--- src/rtl/seq_mag_cmp_pkg.sv ---
// Shared types and the cascade resolution rule for the digit-serial magnitude comparator.
package seq_mag_cmp_pkg;

   typedef enum logic [1:0] {
      IDLE = 2'd0,
      RUN  = 2'd1,
      DONE = 2'd2
   } state_t;

   typedef enum logic [1:0] {
      RES_LT = 2'd0,
      RES_EQ = 2'd1,
      RES_GT = 2'd2
   } res_t;

   // Used only once every local digit has matched; equal wins, then greater, then less.
   function automatic res_t cascade_res(input logic l, input logic e, input logic g);
      res_t r;
      if (e)
         r = RES_EQ;
      else if (g)
         r = RES_GT;
      else if (l)
         r = RES_LT;
      else
         r = RES_EQ;
      return r;
   endfunction

endpackage

--- src/rtl/seq_mag_cmp_cmp_digit.sv ---
// One DIGIT-wide unsigned comparison slice; the top feeds it the current MSB-first digit.
import seq_mag_cmp_pkg::*;

module cmp_digit #(
   parameter int DIGIT = 2
) (
   input  logic [DIGIT-1:0] da,
   input  logic [DIGIT-1:0] db,
   output logic             d_lt,
   output logic             d_eq,
   output logic             d_gt
);

   assign d_lt = (da <  db);
   assign d_eq = (da == db);
   assign d_gt = (da >  db);

endmodule

--- src/rtl/seq_mag_cmp.sv ---
// Digit-serial, cascadable magnitude comparator: MSB-first, early exit on first unequal digit.
// Define SIGNED_CMP_EN to treat operands as two's complement.
import seq_mag_cmp_pkg::*;

module seq_mag_cmp #(
   parameter int WIDTH = 8,
   parameter int DIGIT = 2
) (
   input  logic             clk,
   input  logic             rst_n,
   input  logic             start,
   input  logic [WIDTH-1:0] a,
   input  logic [WIDTH-1:0] b,
   input  logic             l_in,
   input  logic             e_in,
   input  logic             g_in,
   output logic             busy,
   output logic             done,
   output logic             lt,
   output logic             eq,
   output logic             gt
);

   localparam int N  = WIDTH / DIGIT;
   localparam int IW = (N > 1) ? $clog2(N) : 1;
   localparam logic [IW-1:0] LAST_IDX = IW'(N - 1);

   state_t           state_q, state_d;
   logic [WIDTH-1:0] a_q, b_q;
   logic             l_q, e_q, g_q;
   logic [IW-1:0]    idx_q;
   logic             lt_q, eq_q, gt_q;

   logic [DIGIT-1:0] da, db;
   logic             d_lt, d_eq, d_gt;
   logic             accept, decide;
   res_t             res_d;

   // Operands shift left after each matching digit, so the live digit is always the top one.
   always_comb begin
      da = a_q[WIDTH-1 -: DIGIT];
      db = b_q[WIDTH-1 -: DIGIT];
`ifdef SIGNED_CMP_EN
      if (idx_q == LAST_IDX) begin
         da[DIGIT-1] = ~da[DIGIT-1];
         db[DIGIT-1] = ~db[DIGIT-1];
      end
`endif
   end

   cmp_digit #(
      .DIGIT (DIGIT)
   ) u_cmp_digit (
      .da   (da),
      .db   (db),
      .d_lt (d_lt),
      .d_eq (d_eq),
      .d_gt (d_gt)
   );

   always_comb begin
      res_d = cascade_res(l_q, e_q, g_q);
      if (d_gt)
         res_d = RES_GT;
      else if (d_lt)
         res_d = RES_LT;
   end

   // NOTE: sequential state uses non-blocking assignments so every flop samples pre-edge values.
   always_ff @(posedge clk or negedge rst_n) begin
      if (!rst_n)
         state_q <= IDLE;
      else
         state_q <= state_d;
   end

   // NOTE: every combinational output gets a default first, so no path can infer a latch.
   always_comb begin
      state_d = state_q;
      accept  = 1'b0;
      decide  = 1'b0;
      unique case (state_q)
         IDLE: begin
            if (start) begin
               accept  = 1'b1;
               state_d = RUN;
            end
         end
         RUN: begin
            if (!d_eq || (idx_q == '0)) begin
               decide  = 1'b1;
               state_d = DONE;
            end
         end
         DONE: begin
            if (start) begin
               accept  = 1'b1;
               state_d = RUN;
            end else begin
               state_d = IDLE;
            end
         end
         default: state_d = IDLE;
      endcase
   end

   // NOTE: operand and index registers are reset too, so a mid-run abort leaves no stale data.
   always_ff @(posedge clk or negedge rst_n) begin
      if (!rst_n) begin
         a_q   <= '0;
         b_q   <= '0;
         l_q   <= 1'b0;
         e_q   <= 1'b0;
         g_q   <= 1'b0;
         idx_q <= '0;
         lt_q  <= 1'b0;
         eq_q  <= 1'b0;
         gt_q  <= 1'b0;
      end else if (accept) begin
         a_q   <= a;
         b_q   <= b;
         l_q   <= l_in;
         e_q   <= e_in;
         g_q   <= g_in;
         idx_q <= LAST_IDX;
         lt_q  <= 1'b0;
         eq_q  <= 1'b0;
         gt_q  <= 1'b0;
      end else if (decide) begin
         lt_q  <= (res_d == RES_LT);
         eq_q  <= (res_d == RES_EQ);
         gt_q  <= (res_d == RES_GT);
      end else if (state_q == RUN) begin
         a_q   <= a_q << DIGIT;
         b_q   <= b_q << DIGIT;
         idx_q <= idx_q - IW'(1);
      end
   end

   assign busy = (state_q == RUN);
   assign done = (state_q == DONE);
   assign lt   = lt_q;
   assign eq   = eq_q;
   assign gt   = gt_q;

endmodule

--- config.mk ---
export PLATFORM = ihp-sg13g2
export DESIGN_NAME = seq_mag_cmp
export DESIGN_NICKNAME = d
export VERILOG_FILES = /design/src/rtl/seq_mag_cmp_pkg.sv /design/src/rtl/seq_mag_cmp_cmp_digit.sv /design/src/rtl/seq_mag_cmp.sv
export SDC_FILE = /design/constraint.sdc
export NUM_CORES = 1
export LEC_CHECK = 0
export BUFFER_PORTS_ARGS = -buffer_cell sg13g2_buf_2
export CORE_MARGIN = 24
export CORE_UTILIZATION = 30
export CTS_CLUSTER_SIZE = 7
export DETAILED_ROUTE_END_ITERATION = 7
export PLACE_DENSITY_LB_ADDON = 0.15
export SLEW_MARGIN = 20
export SYNTH_ARGS = -nofsm -noshare
export SYNTH_HDL_FRONTEND = slang
export SYNTH_SLANG_ARGS = --single-unit
--- constraint.sdc ---
create_clock -name clk -period 1.48 [get_ports clk]
set_input_delay 0.222 -clock clk [delete_from_list [all_inputs] [get_ports clk]]
set_output_delay 0.222 -clock clk [all_outputs]
set_load 0.05 [all_outputs]
After elaboration in Yosys (flattened, before gate mapping)
Index checks and enable logic that the tools add are counted.
W data, S select, Z words.
{"block": "totals", "out_inout_bits": 5, "input_bits": 22, "regBits": 26}
{"block": "op_classes", "eq_ne": 8, "mux": 28, "order_cmp": 2, "n_addsub": 1, "n_reduce_logical": 10}
{"operator": "$mux W8", "count": 6}
{"operator": "$mux W2", "count": 9}
{"operator": "$mux W1", "count": 12}
{"operator": "$logic_not A2 Y1", "count": 3}
{"operator": "$pmux W2 S3", "count": 1}
{"operator": "$eq A2 B1 Y1 const B", "count": 2}
{"operator": "$eq A2 B2 Y1 const B", "count": 2}
{"operator": "$ne A2 B2 Y1 const B", "count": 2}
{"operator": "$reduce_and A2 Y1", "count": 2}
{"operator": "$reduce_bool A2 Y1", "count": 2}
{"operator": "$eq A2 B2 Y1", "count": 1}
{"operator": "$gt A2 B2 Y1", "count": 1}
{"operator": "$lt A2 B2 Y1", "count": 1}
{"operator": "$ne A2 B1 Y1 const B", "count": 1}
{"operator": "$reduce_or A2 Y1", "count": 1}
{"operator": "$sub A2 B1 Y2 const B", "count": 1}
{"operator": "$logic_not A1 Y1", "count": 1}
{"operator": "$logic_or A1 B1 Y1", "count": 1}

Logic depth before layout (Yosys ltp)
Gate-level depths: netlist of run 1.
{"block": "depth", "word_depth": 8, "mapped_depth": 7}

Cells and area by module
Synthesis of run 1 repeated with hierarchy kept, for this count alone.
{"block": "unflattened", "hier_cells": 134, "area_unflattened_um2": 2245.8}
{"mod": "seq_mag_cmp", "cells_each": 123, "instances": 1, "area_per_inst_um2": 2144.2}
{"mod": "cmp_digit", "cells_each": 11, "instances": 1, "area_per_inst_um2": 101.6}

Least setup slack after synthesis of run 1
OpenSTA, ideal clock, no wires.
{"block": "synth_path", "kind": "flip-flop to flip-flop", "startpoint": "register state_q[0]", "endpoint": "register b_q[2]", "synth_period_minus_slack_ns": 1.323, "t_arrival_ns": 1.201, "slack_ns": 0.157, "t_required_ns": 1.358, "stages_incl_launch_ff": 7, "cell_sequence": "dfrbpq_1 -> nor2b_1 -> and2_1 -> buf_8 -> buf_8 -> mux2_1 -> mux2_1"}
{"block": "synth_between", "word_cells_on_any_way": 10, "classes_between": "eq/ne (3); mux (3); reduce/logical (4)"}
{"element": "from (decl)", "line_no": "seq_mag_cmp.sv:28", "source": "state_t state_q, state_d;"}
{"element": "from (signal assigned)", "line_no": "seq_mag_cmp.sv:74", "source": "state_q <= state_d;"}
{"element": "$eq A2 B1 Y1 (*)"}
{"element": "net busy", "line_no": "seq_mag_cmp.sv:17", "source": "output logic busy,"}
{"element": "$mux W1", "line_no": "seq_mag_cmp.sv:82", "source": "unique case (state_q)"}
{"element": "$ne A2 B2 Y1 (no source line)"}
{"element": "$reduce_and A2 Y1 (no source line) (*)"}
{"element": "to (signal assigned)", "line_no": "seq_mag_cmp.sv:135", "source": "b_q <= b_q << DIGIT;"}
{"element": "to (decl)", "line_no": "seq_mag_cmp.sv:29", "source": "logic [WIDTH-1:0] a_q, b_q;"}
The timed path passes the listed nets; every way through them passes the cells marked *.
A chain may end at the register's enable or synchronous reset.

Worst setup path after layout of run 1
{"block": "layout_path", "startpoint": "register b_q[6]", "endpoint": "register a_q[5]"}
{"block": "layout_between", "elab_chain_len": 7}
{"element": "$eq A2 B2 Y1", "line_no": "seq_mag_cmp_cmp_digit.sv:15", "source": "assign d_eq = (da == db);"}
{"element": "$logic_not A1 Y1", "line_no": "seq_mag_cmp.sv:90", "source": "if (!d_eq || (idx_q == '0)) begin"}
{"element": "$logic_or A1 B1 Y1", "line_no": "seq_mag_cmp.sv:90"}
{"element": "$mux W1", "line_no": "seq_mag_cmp.sv:90"}
{"element": "$mux W1", "line_no": "seq_mag_cmp.sv:82"}
{"element": "$ne A2 B2 Y1 (no source line)"}
{"element": "$reduce_and A2 Y1 (no source line)"}
{"element": "to (signal assigned)", "line_no": "seq_mag_cmp.sv:134", "source": "a_q <= a_q << DIGIT;"}
{"element": "to (decl)", "line_no": "seq_mag_cmp.sv:29"}
Every way passes these cells.

==> impl_results.md, run 1 <==
* Starting DRC count in detailed routing at 13
* Run status: finished clean
* Pin count of the biggest net entering global routing at 9
* Worst IR Drop VDD at 4.99 mV
* Worst-case headroom to the max-slew limit at 0.882
* Number of antenna violations at the first check in global routing at 0
* Gr ovfl total at 0
* DRT Wirelength at 3.95 mm
* Final Hold Viols at 0
* Vias in the first global route at 896
* Final period demand of the worst path at 1240 ps
* Critical path type: flop to flop
* Row count at 22
* Highest metal layer with signal wires: Metal3
* Post-CTS Hold Buffers at 0
* Detail-routed via count per cell at 5.77
* Detailed-route wire length per cell at around 28 microns
* Worst clock skew at 7.24 ps
* Highest-delay cell along the critical path: dfrbpq_1
* Clock tree from TritonCTS: done
* Classification of the worst-slack hold path: input pin to flop
* Avg Synthesized Cell Area at 21.7 sq um
* Root buffer cell: buf_4
* Clock latency on the worst-skew pair at 200 ps
* Multi-input logic area at slightly below 900 sq um
* Number of setup violations in the final report at 0
* Max-Cap Viols at 0
* Die X-Extent at 135 microns
* Sum of negative setup slack at 0 ps
* Std-Cell Core Area at 7190 sq um
* # clock sinks at 26
* Data required time of the worst path at approximately 1600 ps
* Chain of cells forming the critical path: xor2_1 -> nor4_2 -> and2_1 -> buf_2 -> mux2_1 -> mux2_1
* Library cell appearing most often on the critical path: mux2_1
* Fraction of final layout cells with drive strength greater than 1 at 0.243
* Pre-antenna DRT Iters at 4
* Cell count after synthesis at 104
* Total I/O pin count at 27
* Max frequency at a little over 800 MHz
* Synth cell types at 18
* Endpoint class of the critical path: flop
* Count of pins over their slew limit at 0
* Htree depth at 2
* Routed length on Metal2 at 2.12 mm
* Fillers at 482
* Startpoint kind of the worst setup timing path: flop
* Metal3 wire length at 1.83 mm
* Die height at roughly 130 microns
* Detailed placement HPWL at 3.12 mm
* Number of max-fanout violations in the final report at 0
* Routed vias at 808
* Crit path largest cell delay at 220 ps
* Crit path arrival time at 1320 ps
* Total nets after synthesis at about 130
* Port bufs at 26
* Total chip power at ~2.7 mW
* Clock-pin slew on the worst setup and hold paths at ~50 ps
* Setup Fix Bufs, Post-CTS at 0
* Wire length of the first global-routing pass at slightly below 6 mm
* Sum of Metal4 wire segment lengths after detailed routing at 0 microns
* Total power divided by cell area at 1030 nW/um^2
* Slew at the pin with the worst max-slew slack at 296 ps
* DR DRC count at 0
* Tapcells at 0
* Area taken by flip-flops and latches at 1270 sq um
* Inserted Clock Buffers at 5
* Die area at 18200 sq um
* CTS max path bufs at 2
* Final period util at 0.836
* RSZ-0062 raised after global routing: no
* Layout overhead on the synthesized area at 13.8%
* Number of synthesized register bits at 26
* Initial cell density of the core at 0.314
* Post-layout net count at 162
* Area of the mapped netlist at 2260 sq um
* Global router's overall resource usage at 0.0310
* Final RePlAce weighted congestion at 0.490
* Total of warnings raised by yosys at 1
* Post-DRT Antenna Nets at 0
* Antenna diode count at 0
* Number of cells upsized or downsized after cts at 0
* Final instance area at 2570 sq um
* Share of synthesized area occupied by flip-flops and latches at 0.564
* Highest fanout seen on the critical path at 8
* Lkg Pwr at 298 nW
* Post-placement cell area at 2490 sq um
power breakdown:
group          switching [mW]  internal [mW]  total [mW]
clock network           0.152          0.129       0.282
registers               0.123           1.38        1.51
logic                   0.385          0.486       0.870
cell type report:
cell class / instances / share of cell area
Timing Repair Buffer: 34 / 0.116
Inverter: 4 / 0.00847
Clock inverter: 2 / 0.00424
Sequential cell: 26 / 0.496
Clock buffer: 5 / 0.0282
Multi-Input combinational cell: 69 / 0.347
cell usage in the layout, fill, tap and decap left out, types with 3 or more instances in the layout:
| master | n |
|---|---|
| mux2_1 | 29 |
| buf_2 | 28 |
| dfrbpq_1 | 26 |
| nand2_1 | 9 |
| nor2b_1 | 6 |
| o21ai_1 | 6 |
| inv_1 | 6 |
| buf_1 | 6 |
| buf_4 | 5 |
| nor2_1 | 4 |
| nand2b_1 | 4 |
| nor3_1 | 3 |
sequential cells by signal, indices dropped and copies added, names as in the netlist:
signal	cells
e_q	1
b_q	8
gt	1
idx_q	2
g_q	1
a_q	8
state_q	2
eq	1
l_q	1
lt	1
through the flow:
step	cells	hold slack, ps	setup WS, ps	utilization
after global routing	140	173	160	0.358
after global placement	133	284	255	0.346
after floorplan	104	272	157	-
after detailed placement	133	291	251	0.346
final	140	183	243	0.358
after CTS	140	180	231	0.358
final timing paths:
kind,slack [ps],start,endpoint,depth (start not counted)
setup reg to reg,240,b_q[6],a_q[5],6
setup / recovery,240,b_q[6],a_q[5],6
hold / removal,180,a[0],a_q[0],3
hold reg to reg,300,b_q[0],b_q[0],2
max in group asynchronous,920,rst_n,a_q[5],2
min in group asynchronous,250,rst_n,a_q[0],1
critical path, delay by kind of cell (launching register included):
family | cells | cell delay (ps)
XOR/XNOR | 1 | 130
buffers and inverters | 1 | 170
flip-flops | 1 | 220
multiplexers | 2 | 300
AND/OR/NAND/NOR | 2 | 310
logic make-up after synthesis:
kind of cell,count (synthesis),synth area share
compound gates,8,0.0362
xor+xnor,1,0.00643
buf+inv,9,0.0402
flops,26,0.564
mux,29,0.233
simple gates,31,0.120
metal layers:
metal / up-vias / GRT usage
Metal5: - / 0
Metal2: 359 / 0.0715
Metal3: 0 / 0.0541
Metal4: 0 / 0
Metal1: 449 / -
Yosys cell counts, drive strengths merged:
library cell / count / area [sq um]
a221oi: 1 / 14.5
nor2b: 6 / 54.4
or2: 1 / 9.07
and2: 1 / 9.07
nand3: 2 / 18.1
nor3: 3 / 27.2
nand2b: 4 / 36.3
nor2: 4 / 29.0
xor2: 1 / 14.5
o21ai: 6 / 54.4
nand2: 9 / 65.3
nor4: 1 / 21.8
dfrbpq: 26 / 1270
buf: 5 / 68.9
mux2: 29 / 526
a21o: 1 / 12.7
inv: 4 / 21.8
No activity file was read; power rests on OpenSTA's default activity.
==> run 2, diff against run 1 <==
==> constraint.sdc (replaced) <==
create_clock -name clk -period 1 [get_ports clk]
set_input_delay 0.15 -clock clk [delete_from_list [all_inputs] [get_ports clk]]
set_output_delay 0.15 -clock clk [all_outputs]
set_load 0.05 [all_outputs]
==> run 2 against run 1 <==
- the flow now finishes with violations (negative setup slack)
- final area grew 13%
- power up 65%
- global-route usage rose by 0.20 points
- core utilization rose by 4.5 points
==> impl_results.md, run 2 (synthesis results as in run 1) <==
* Slew at the pin with the worst max-slew slack at 167 ps
* Htree depth at 2
* Max-Cap Viols at 0
* Starting DRC count in detailed routing at 35
* Post-CTS Hold Buffers at 0
* Highest-delay cell along the critical path: dfrbpq_2
* Fillers at 451
* Run status: complete, but fails checks
* Final period demand of the worst path at 1110 ps
* Row count at 22
* Endpoint class of the critical path: flop
* Final critical-path setup slack at -114 ps
* Crit path arrival time at 1190 ps
* Metal3 wire length at 1.96 mm
* Std-Cell Core Area at 7190 sq um
* Routed length on Metal2 at 2.20 mm
* Lkg Pwr at 285 nW
* Final RePlAce weighted congestion at 0.495
* Startpoint kind of the worst setup timing path: flop
* Layout overhead on the synthesized area at 28.2%
* Critical path type: flop to flop
* Commonest non-fill, non-tap cell in the layout: buf_2
* Global router's overall resource usage at 0.0330
* Root buffer cell: buf_4
* Clock latency on the worst-skew pair at 200 ps
* Net Sw Frac at 0.250
* Most used cells in the layout excluding fill and tap cells: buf_2, mux2_1, dfrbpq_1, buf_1, nand2_1
* Chain of cells forming the critical path: nor2b_2 -> nor4_2 -> and2_2 -> buf_8 -> mux2_1 -> mux2_1
* Post-layout net count at 188
* Pre-antenna DRT Iters at 4
* Multi-input logic area at 924 sq um
* CTS max path bufs at 2
* Classification of the worst-slack hold path: input pin to flop
* Vias in the first global route at slightly above 1000
* Die area at 18200 sq um
* Number of setup violations in the final report at 14
* Crit path largest cell delay at roughly 200 ps
* Sum of Metal4 wire segment lengths after detailed routing at around 35 microns
* Violations in the final reports: negative setup slack
* DRT Wirelength at around 4.2 mm
* Final period util at 1.11
* Max frequency at 898 MHz
* DR DRC count at 0
* Total I/O pin count at 27
* Net Sw Power at 1.10 mW
* Number of max-fanout violations in the final report at 0
* Inserted Clock Buffers at 5
* Data required time of the worst path at ~1100 ps
* Total power divided by cell area at 1510 nW/um^2
* Worst clock skew at around 3.2 ps
* Antenna diode count at 0
* Count of pins over their slew limit at 0
* Gr ovfl total at 0
* Library cell appearing most often on the critical path: mux2_1
* Routed vias at 923
* Worst-case headroom to the max-slew limit at 0.934
* Port bufs at 26
* Detailed-route wire length per cell at 25.3 microns
* Post-Layout Cell Count at 166
* Logic gate share of total power at 0.400
* Tapcells at 0
* Wire length of the first global-routing pass at ~6.4 mm
* # clock sinks at 26
* Clock tree from TritonCTS: done
* Worst IR Drop VDD at 5.96 mV
* RSZ-0062 raised after global routing: yes
* Pin count of the biggest net entering global routing at 9
* Final Hold Viols at 0
* Clock-pin slew on the worst setup and hold paths at roughly 50 ps
* Number of antenna violations at the first check in global routing at 0
* Die height at 135 microns
* Cell family contributing the most delay on the critical path: simple AND/OR/NAND/NOR gates
* Internal at 3.29 mW
* Highest fanout seen on the critical path at 8
* Count of placed standard cells including taps at 151
* Detailed placement HPWL at 3.26 mm
* Die X-Extent at 135 microns
* Initial cell density of the core at 0.314
* Post-DRT Antenna Nets at 0
* Setup WS pre-CTS at -156 ps
* Clock network power share at 0.095
* Fraction of final layout cells with drive strength greater than 1 at 0.319
* Area taken by flip-flops and latches at between 1000 and 1500 sq um
* Biggest regs: a_q x8, b_q x8
* Detail-routed via count per cell at 5.56
* Portion of total power attributed to sequential cells at 0.505
* Crit path buf inv count at 1
[run 2: worst register-to-register path, stage delays in order (launching register included)]
cell	delay, ps
dfrbpq_2	200
nor2b_2	90
nor4_2	150
and2_2	190
buf_8	110
mux2_1	160
mux2_1	120
[run 2: path summary, 6_finish.rpt]
| kind | from | to | slack, ps | cells past startpoint |
|---|---|---|---|---|
| worst max-delay path | a_q[7] | a_q[3] | -110 | 6 |
| worst min-delay path | b[1] | b_q[1] | 120 | 3 |
| min in group asynchronous | rst_n | b_q[7] | 200 | 1 |
| worst max register to register | a_q[7] | a_q[3] | -110 | 6 |
| worst min register to register | lt | lt | 300 | 2 |
| max in group asynchronous | rst_n | a_q[4] | 590 | 2 |
[run 2: layout make-up]
| class | instances | share of cell area |
|---|---|---|
| Multi-Input combinational cell | 69 | 0.319 |
| Timing Repair Buffer | 60 | 0.203 |
| Inverter | 4 | 0.00752 |
| Sequential cell | 26 | 0.442 |
| Clock buffer | 5 | 0.0251 |
| Clock inverter | 2 | 0.00376 |
[run 2: stage by stage]
step / util / total power, mW / cell area (sq um) / setup TNS [ps] / hold slack (ps)
floorplan: - / 3.35 / 2280 / -1200 / 246
global route: 0.403 / 4.63 / 2890 / -2090 / 105
global placement: 0.368 / 3.72 / 2650 / -1330 / 283
finish: 0.403 / 4.38 / 2890 / -1250 / 115
CTS: 0.393 / 4.32 / 2830 / -1390 / 108
detailed placement: 0.368 / 3.74 / 2650 / -1700 / 287
[run 2: repair_timing]
item                                    CTS  global route
gates resized for setup                  11             8
hold endpoints to repair                  0             0
cloned                                    0             0
setup buffers                             4             6
endpoints found under the setup margin   16            21
pin swaps                                 2             5
[run 2: per-layer routing]
| metal | up-vias | part of all wire | track usage |
|---|---|---|---|
| Metal2 | 415 | 0.52 | 0.0772 |
| Metal5 | - | 0 | 0 |
| Metal1 | 503 | - | - |
| Metal3 | 5 | 0.47 | 0.0569 |
| Metal4 | 0 | 0.0083 | 0 |
[run 2: power by group through the flow]
stage                     sequential (mW)  combinational (mW)  clock [mW]
after CTS                            2.22                1.68       0.425
after floorplan                      2.26                1.09           0
after global routing                 2.25                1.91       0.467
after detailed placement             2.23                1.52           0
final                                2.21                1.75       0.416
after global placement               2.22                1.51           0
==> run 3, diff against run 2 <==
--- a/config.mk
+++ b/config.mk
@@ -7,7 +7,7 @@
 export LEC_CHECK = 0
 export BUFFER_PORTS_ARGS = -buffer_cell sg13g2_buf_2
 export CORE_MARGIN = 24
-export CORE_UTILIZATION = 30
+export CORE_UTILIZATION = 40
 export CTS_CLUSTER_SIZE = 7
 export DETAILED_ROUTE_END_ITERATION = 7
 export PLACE_DENSITY_LB_ADDON = 0.15
==> constraint.sdc (replaced) <==
create_clock -name clk -period 1.3 [get_ports clk]
set_input_delay 0.195 -clock clk [delete_from_list [all_inputs] [get_ports clk]]
set_output_delay 0.195 -clock clk [all_outputs]
set_load 0.05 [all_outputs]
==> run 3 against run 2 <==
- the flow now finishes without violations
- highest routed layer unchanged
- combinational power decreased by 41%
- maximum frequency decreased by 5.5%
- sequential share of layout area increased by 4.4 points
- clock-buffer cell count unchanged
- die area decreased by 17%
- hold slack improved by 37 ps
- core utilization increased by 8.5 points
- register-to-register slack improved by 230 ps
==> impl_results.md, run 3 (synthesis results as in run 1) <==
* Final RePlAce weighted congestion at 0.497
* RSZ-0062 raised after global routing: no
* Clock-pin slew on the worst setup and hold paths at approximately 50 ps
* Slew at the pin with the worst max-slew slack at ~230 ps
* Total I/O pin count at 27
* Post-DRT Antenna Nets at 0
* Area taken by flip-flops and latches at 1270 sq um
* Crit path arrival time at 1260 ps
* Final period demand of the worst path at between 1000 and 1500 ps
* Critical R2R Launch: b_q[6]
* Clock tree from TritonCTS: done
* Std-Cell Core Area at 5380 sq um
* Row count at 19
* Endpoint class of the critical path: flop
* Vias in the first global route at 956
* Sum of negative setup slack at 0 ps
* Max frequency at 848 MHz
* Die height at 123 microns
* End point of the critical path: b_q[3]
* CTS max path bufs at 2
* Pre-antenna DRT Iters at 3
* Final period util at 0.907
* Antenna diode count at 0
* Detailed placement HPWL at slightly below 3 mm
* Global router's overall resource usage at 0.0367
* DRT Wirelength at 3.77 mm
* Detail-routed via count per cell at 5.77
* Commonest non-fill, non-tap cell in the layout: mux2_1
* Port bufs at 26
* Run status: finished clean
* Worst flop-to-flop path endpoint: b_q[3]
* Tapcells at 0
* Final Hold Viols at 0
* Count of pins over their slew limit at 0
* Die area at 15200 sq um
* Layout overhead on the synthesized area at 16.2%
* # clock sinks at 26
* Final instance area at about 2600 sq um
* Inserted Clock Buffers at 5
* Htree depth at 2
* Reg2Reg Depth at 6
* Die X-Extent at around 120 microns
* DR DRC count at 0
* Detailed-route wire length per cell at 26.0 microns
* Max-Cap Viols at 0
* Worst-case headroom to the max-slew limit at 0.907
* Critical path type: flop to flop
* Post-layout net count at 167
* Fillers at 322
* Startpoint kind of the worst setup timing path: flop
* Classification of the worst-slack hold path: input pin to flop
* FF-to-FF setup slack at 120 ps
* Pin count of the biggest net entering global routing at 9
* Launch point of the worst path: b_q[6]
* Highest fanout seen on the critical path at 8
* Post-CTS Hold Buffers at 0
* Worst IR Drop VDD at 6.16 mV
* Fraction of final layout cells with drive strength greater than 1 at 0.248
* Number of max-fanout violations in the final report at 0
* Routed vias at 836
* Post-placement cell area at around 2500 sq um
* Root buffer cell: buf_4
* Multi-input logic area at ~900 sq um
* Number of antenna violations at the first check in global routing at 0
* Biggest regs: a_q x8, b_q x8
* Wire length of the first global-routing pass at 6.03 mm
* Data required time of the worst path at around 1400 ps
* Lkg Pwr at 184 nW
* Initial cell density of the core at 0.420
* Worst clock skew at 5.58 ps
* Number of setup violations in the final report at 0
* Clock latency on the worst-skew pair at 200 ps
* Starting DRC count in detailed routing at 27
* Most used cells in the layout excluding fill and tap cells: mux2_1, dfrbpq_1, buf_2
* Gr ovfl total at 0
* Total power divided by cell area at around 1200 nW/um^2
==> run 3: report_power, final <==
part / switching [mW] / internal, mW
sequential: 0.139 / 1.57
combinational: 0.444 / 0.586
clock: 0.173 / 0.147
total: 0.756 / 2.31
==> run 3: cell type report <==
| cell class | count | area share |
|---|---|---|
| sequential | 26 | 0.486 |
| multi-input combinational | 69 | 0.343 |
| timing repair buffer | 39 | 0.131 |
| clock buffer | 5 | 0.0277 |
| inverter | 4 | 0.00830 |
| clock inverter | 2 | 0.00415 |
==> run 3: worst min path at each step <==
stage	endpoint	depth (start not counted)	start	slack, ps
6_report	a_q[0]	3	a[0]	150
5_1_grt	a_q[0]	3	a[0]	150
4_1_cts	a_q[0]	3	a[0]	140
3_5_place_dp	lt	2	lt	290
3_3_place_gp	b_q[0]	2	b_q[0]	280
2_1_floorplan	a_q[0]	2	a_q[0]	270
==> run 3: repair_timing <==
item	in CTS	in global routing
resized for setup	0	1
setup buffers	0	2
setup endpoints to repair	0	9
==> run 3: metrics by stage <==
| stage | power (mW) | worst slack [ps] | util | hold slack [ps] | instances |
|---|---|---|---|---|---|
| after floorplan | 2.55 | 159 | - | 272 | 104 |
| after global placement | 2.74 | 88.5 | 0.469 | 285 | 136 |
| after detailed placement | 2.76 | 57.1 | 0.469 | 288 | 136 |
| after CTS | 3.08 | 41.6 | 0.484 | 144 | 143 |
| after global routing | 3.24 | 34.4 | 0.488 | 147 | 145 |
| final | 3.06 | 121 | 0.488 | 152 | 145 |
==> run 3: routing by layer <==
metal	vias to the layer above	GRT usage	wire, microns
Metal5	-	0	0
Metal4	0	0	23
Metal3	6	0.0611	1760
Metal2	373	0.0887	1980
Metal1	457	-	-
==> run 3: critical path, cell delays in order, from the launching register on <==
cell	delay [ps]
dfrbpq_1	220
xor2_1	130
nor4_2	150
and2_2	150
buf_4	130
mux2_1	170
mux2_1	110
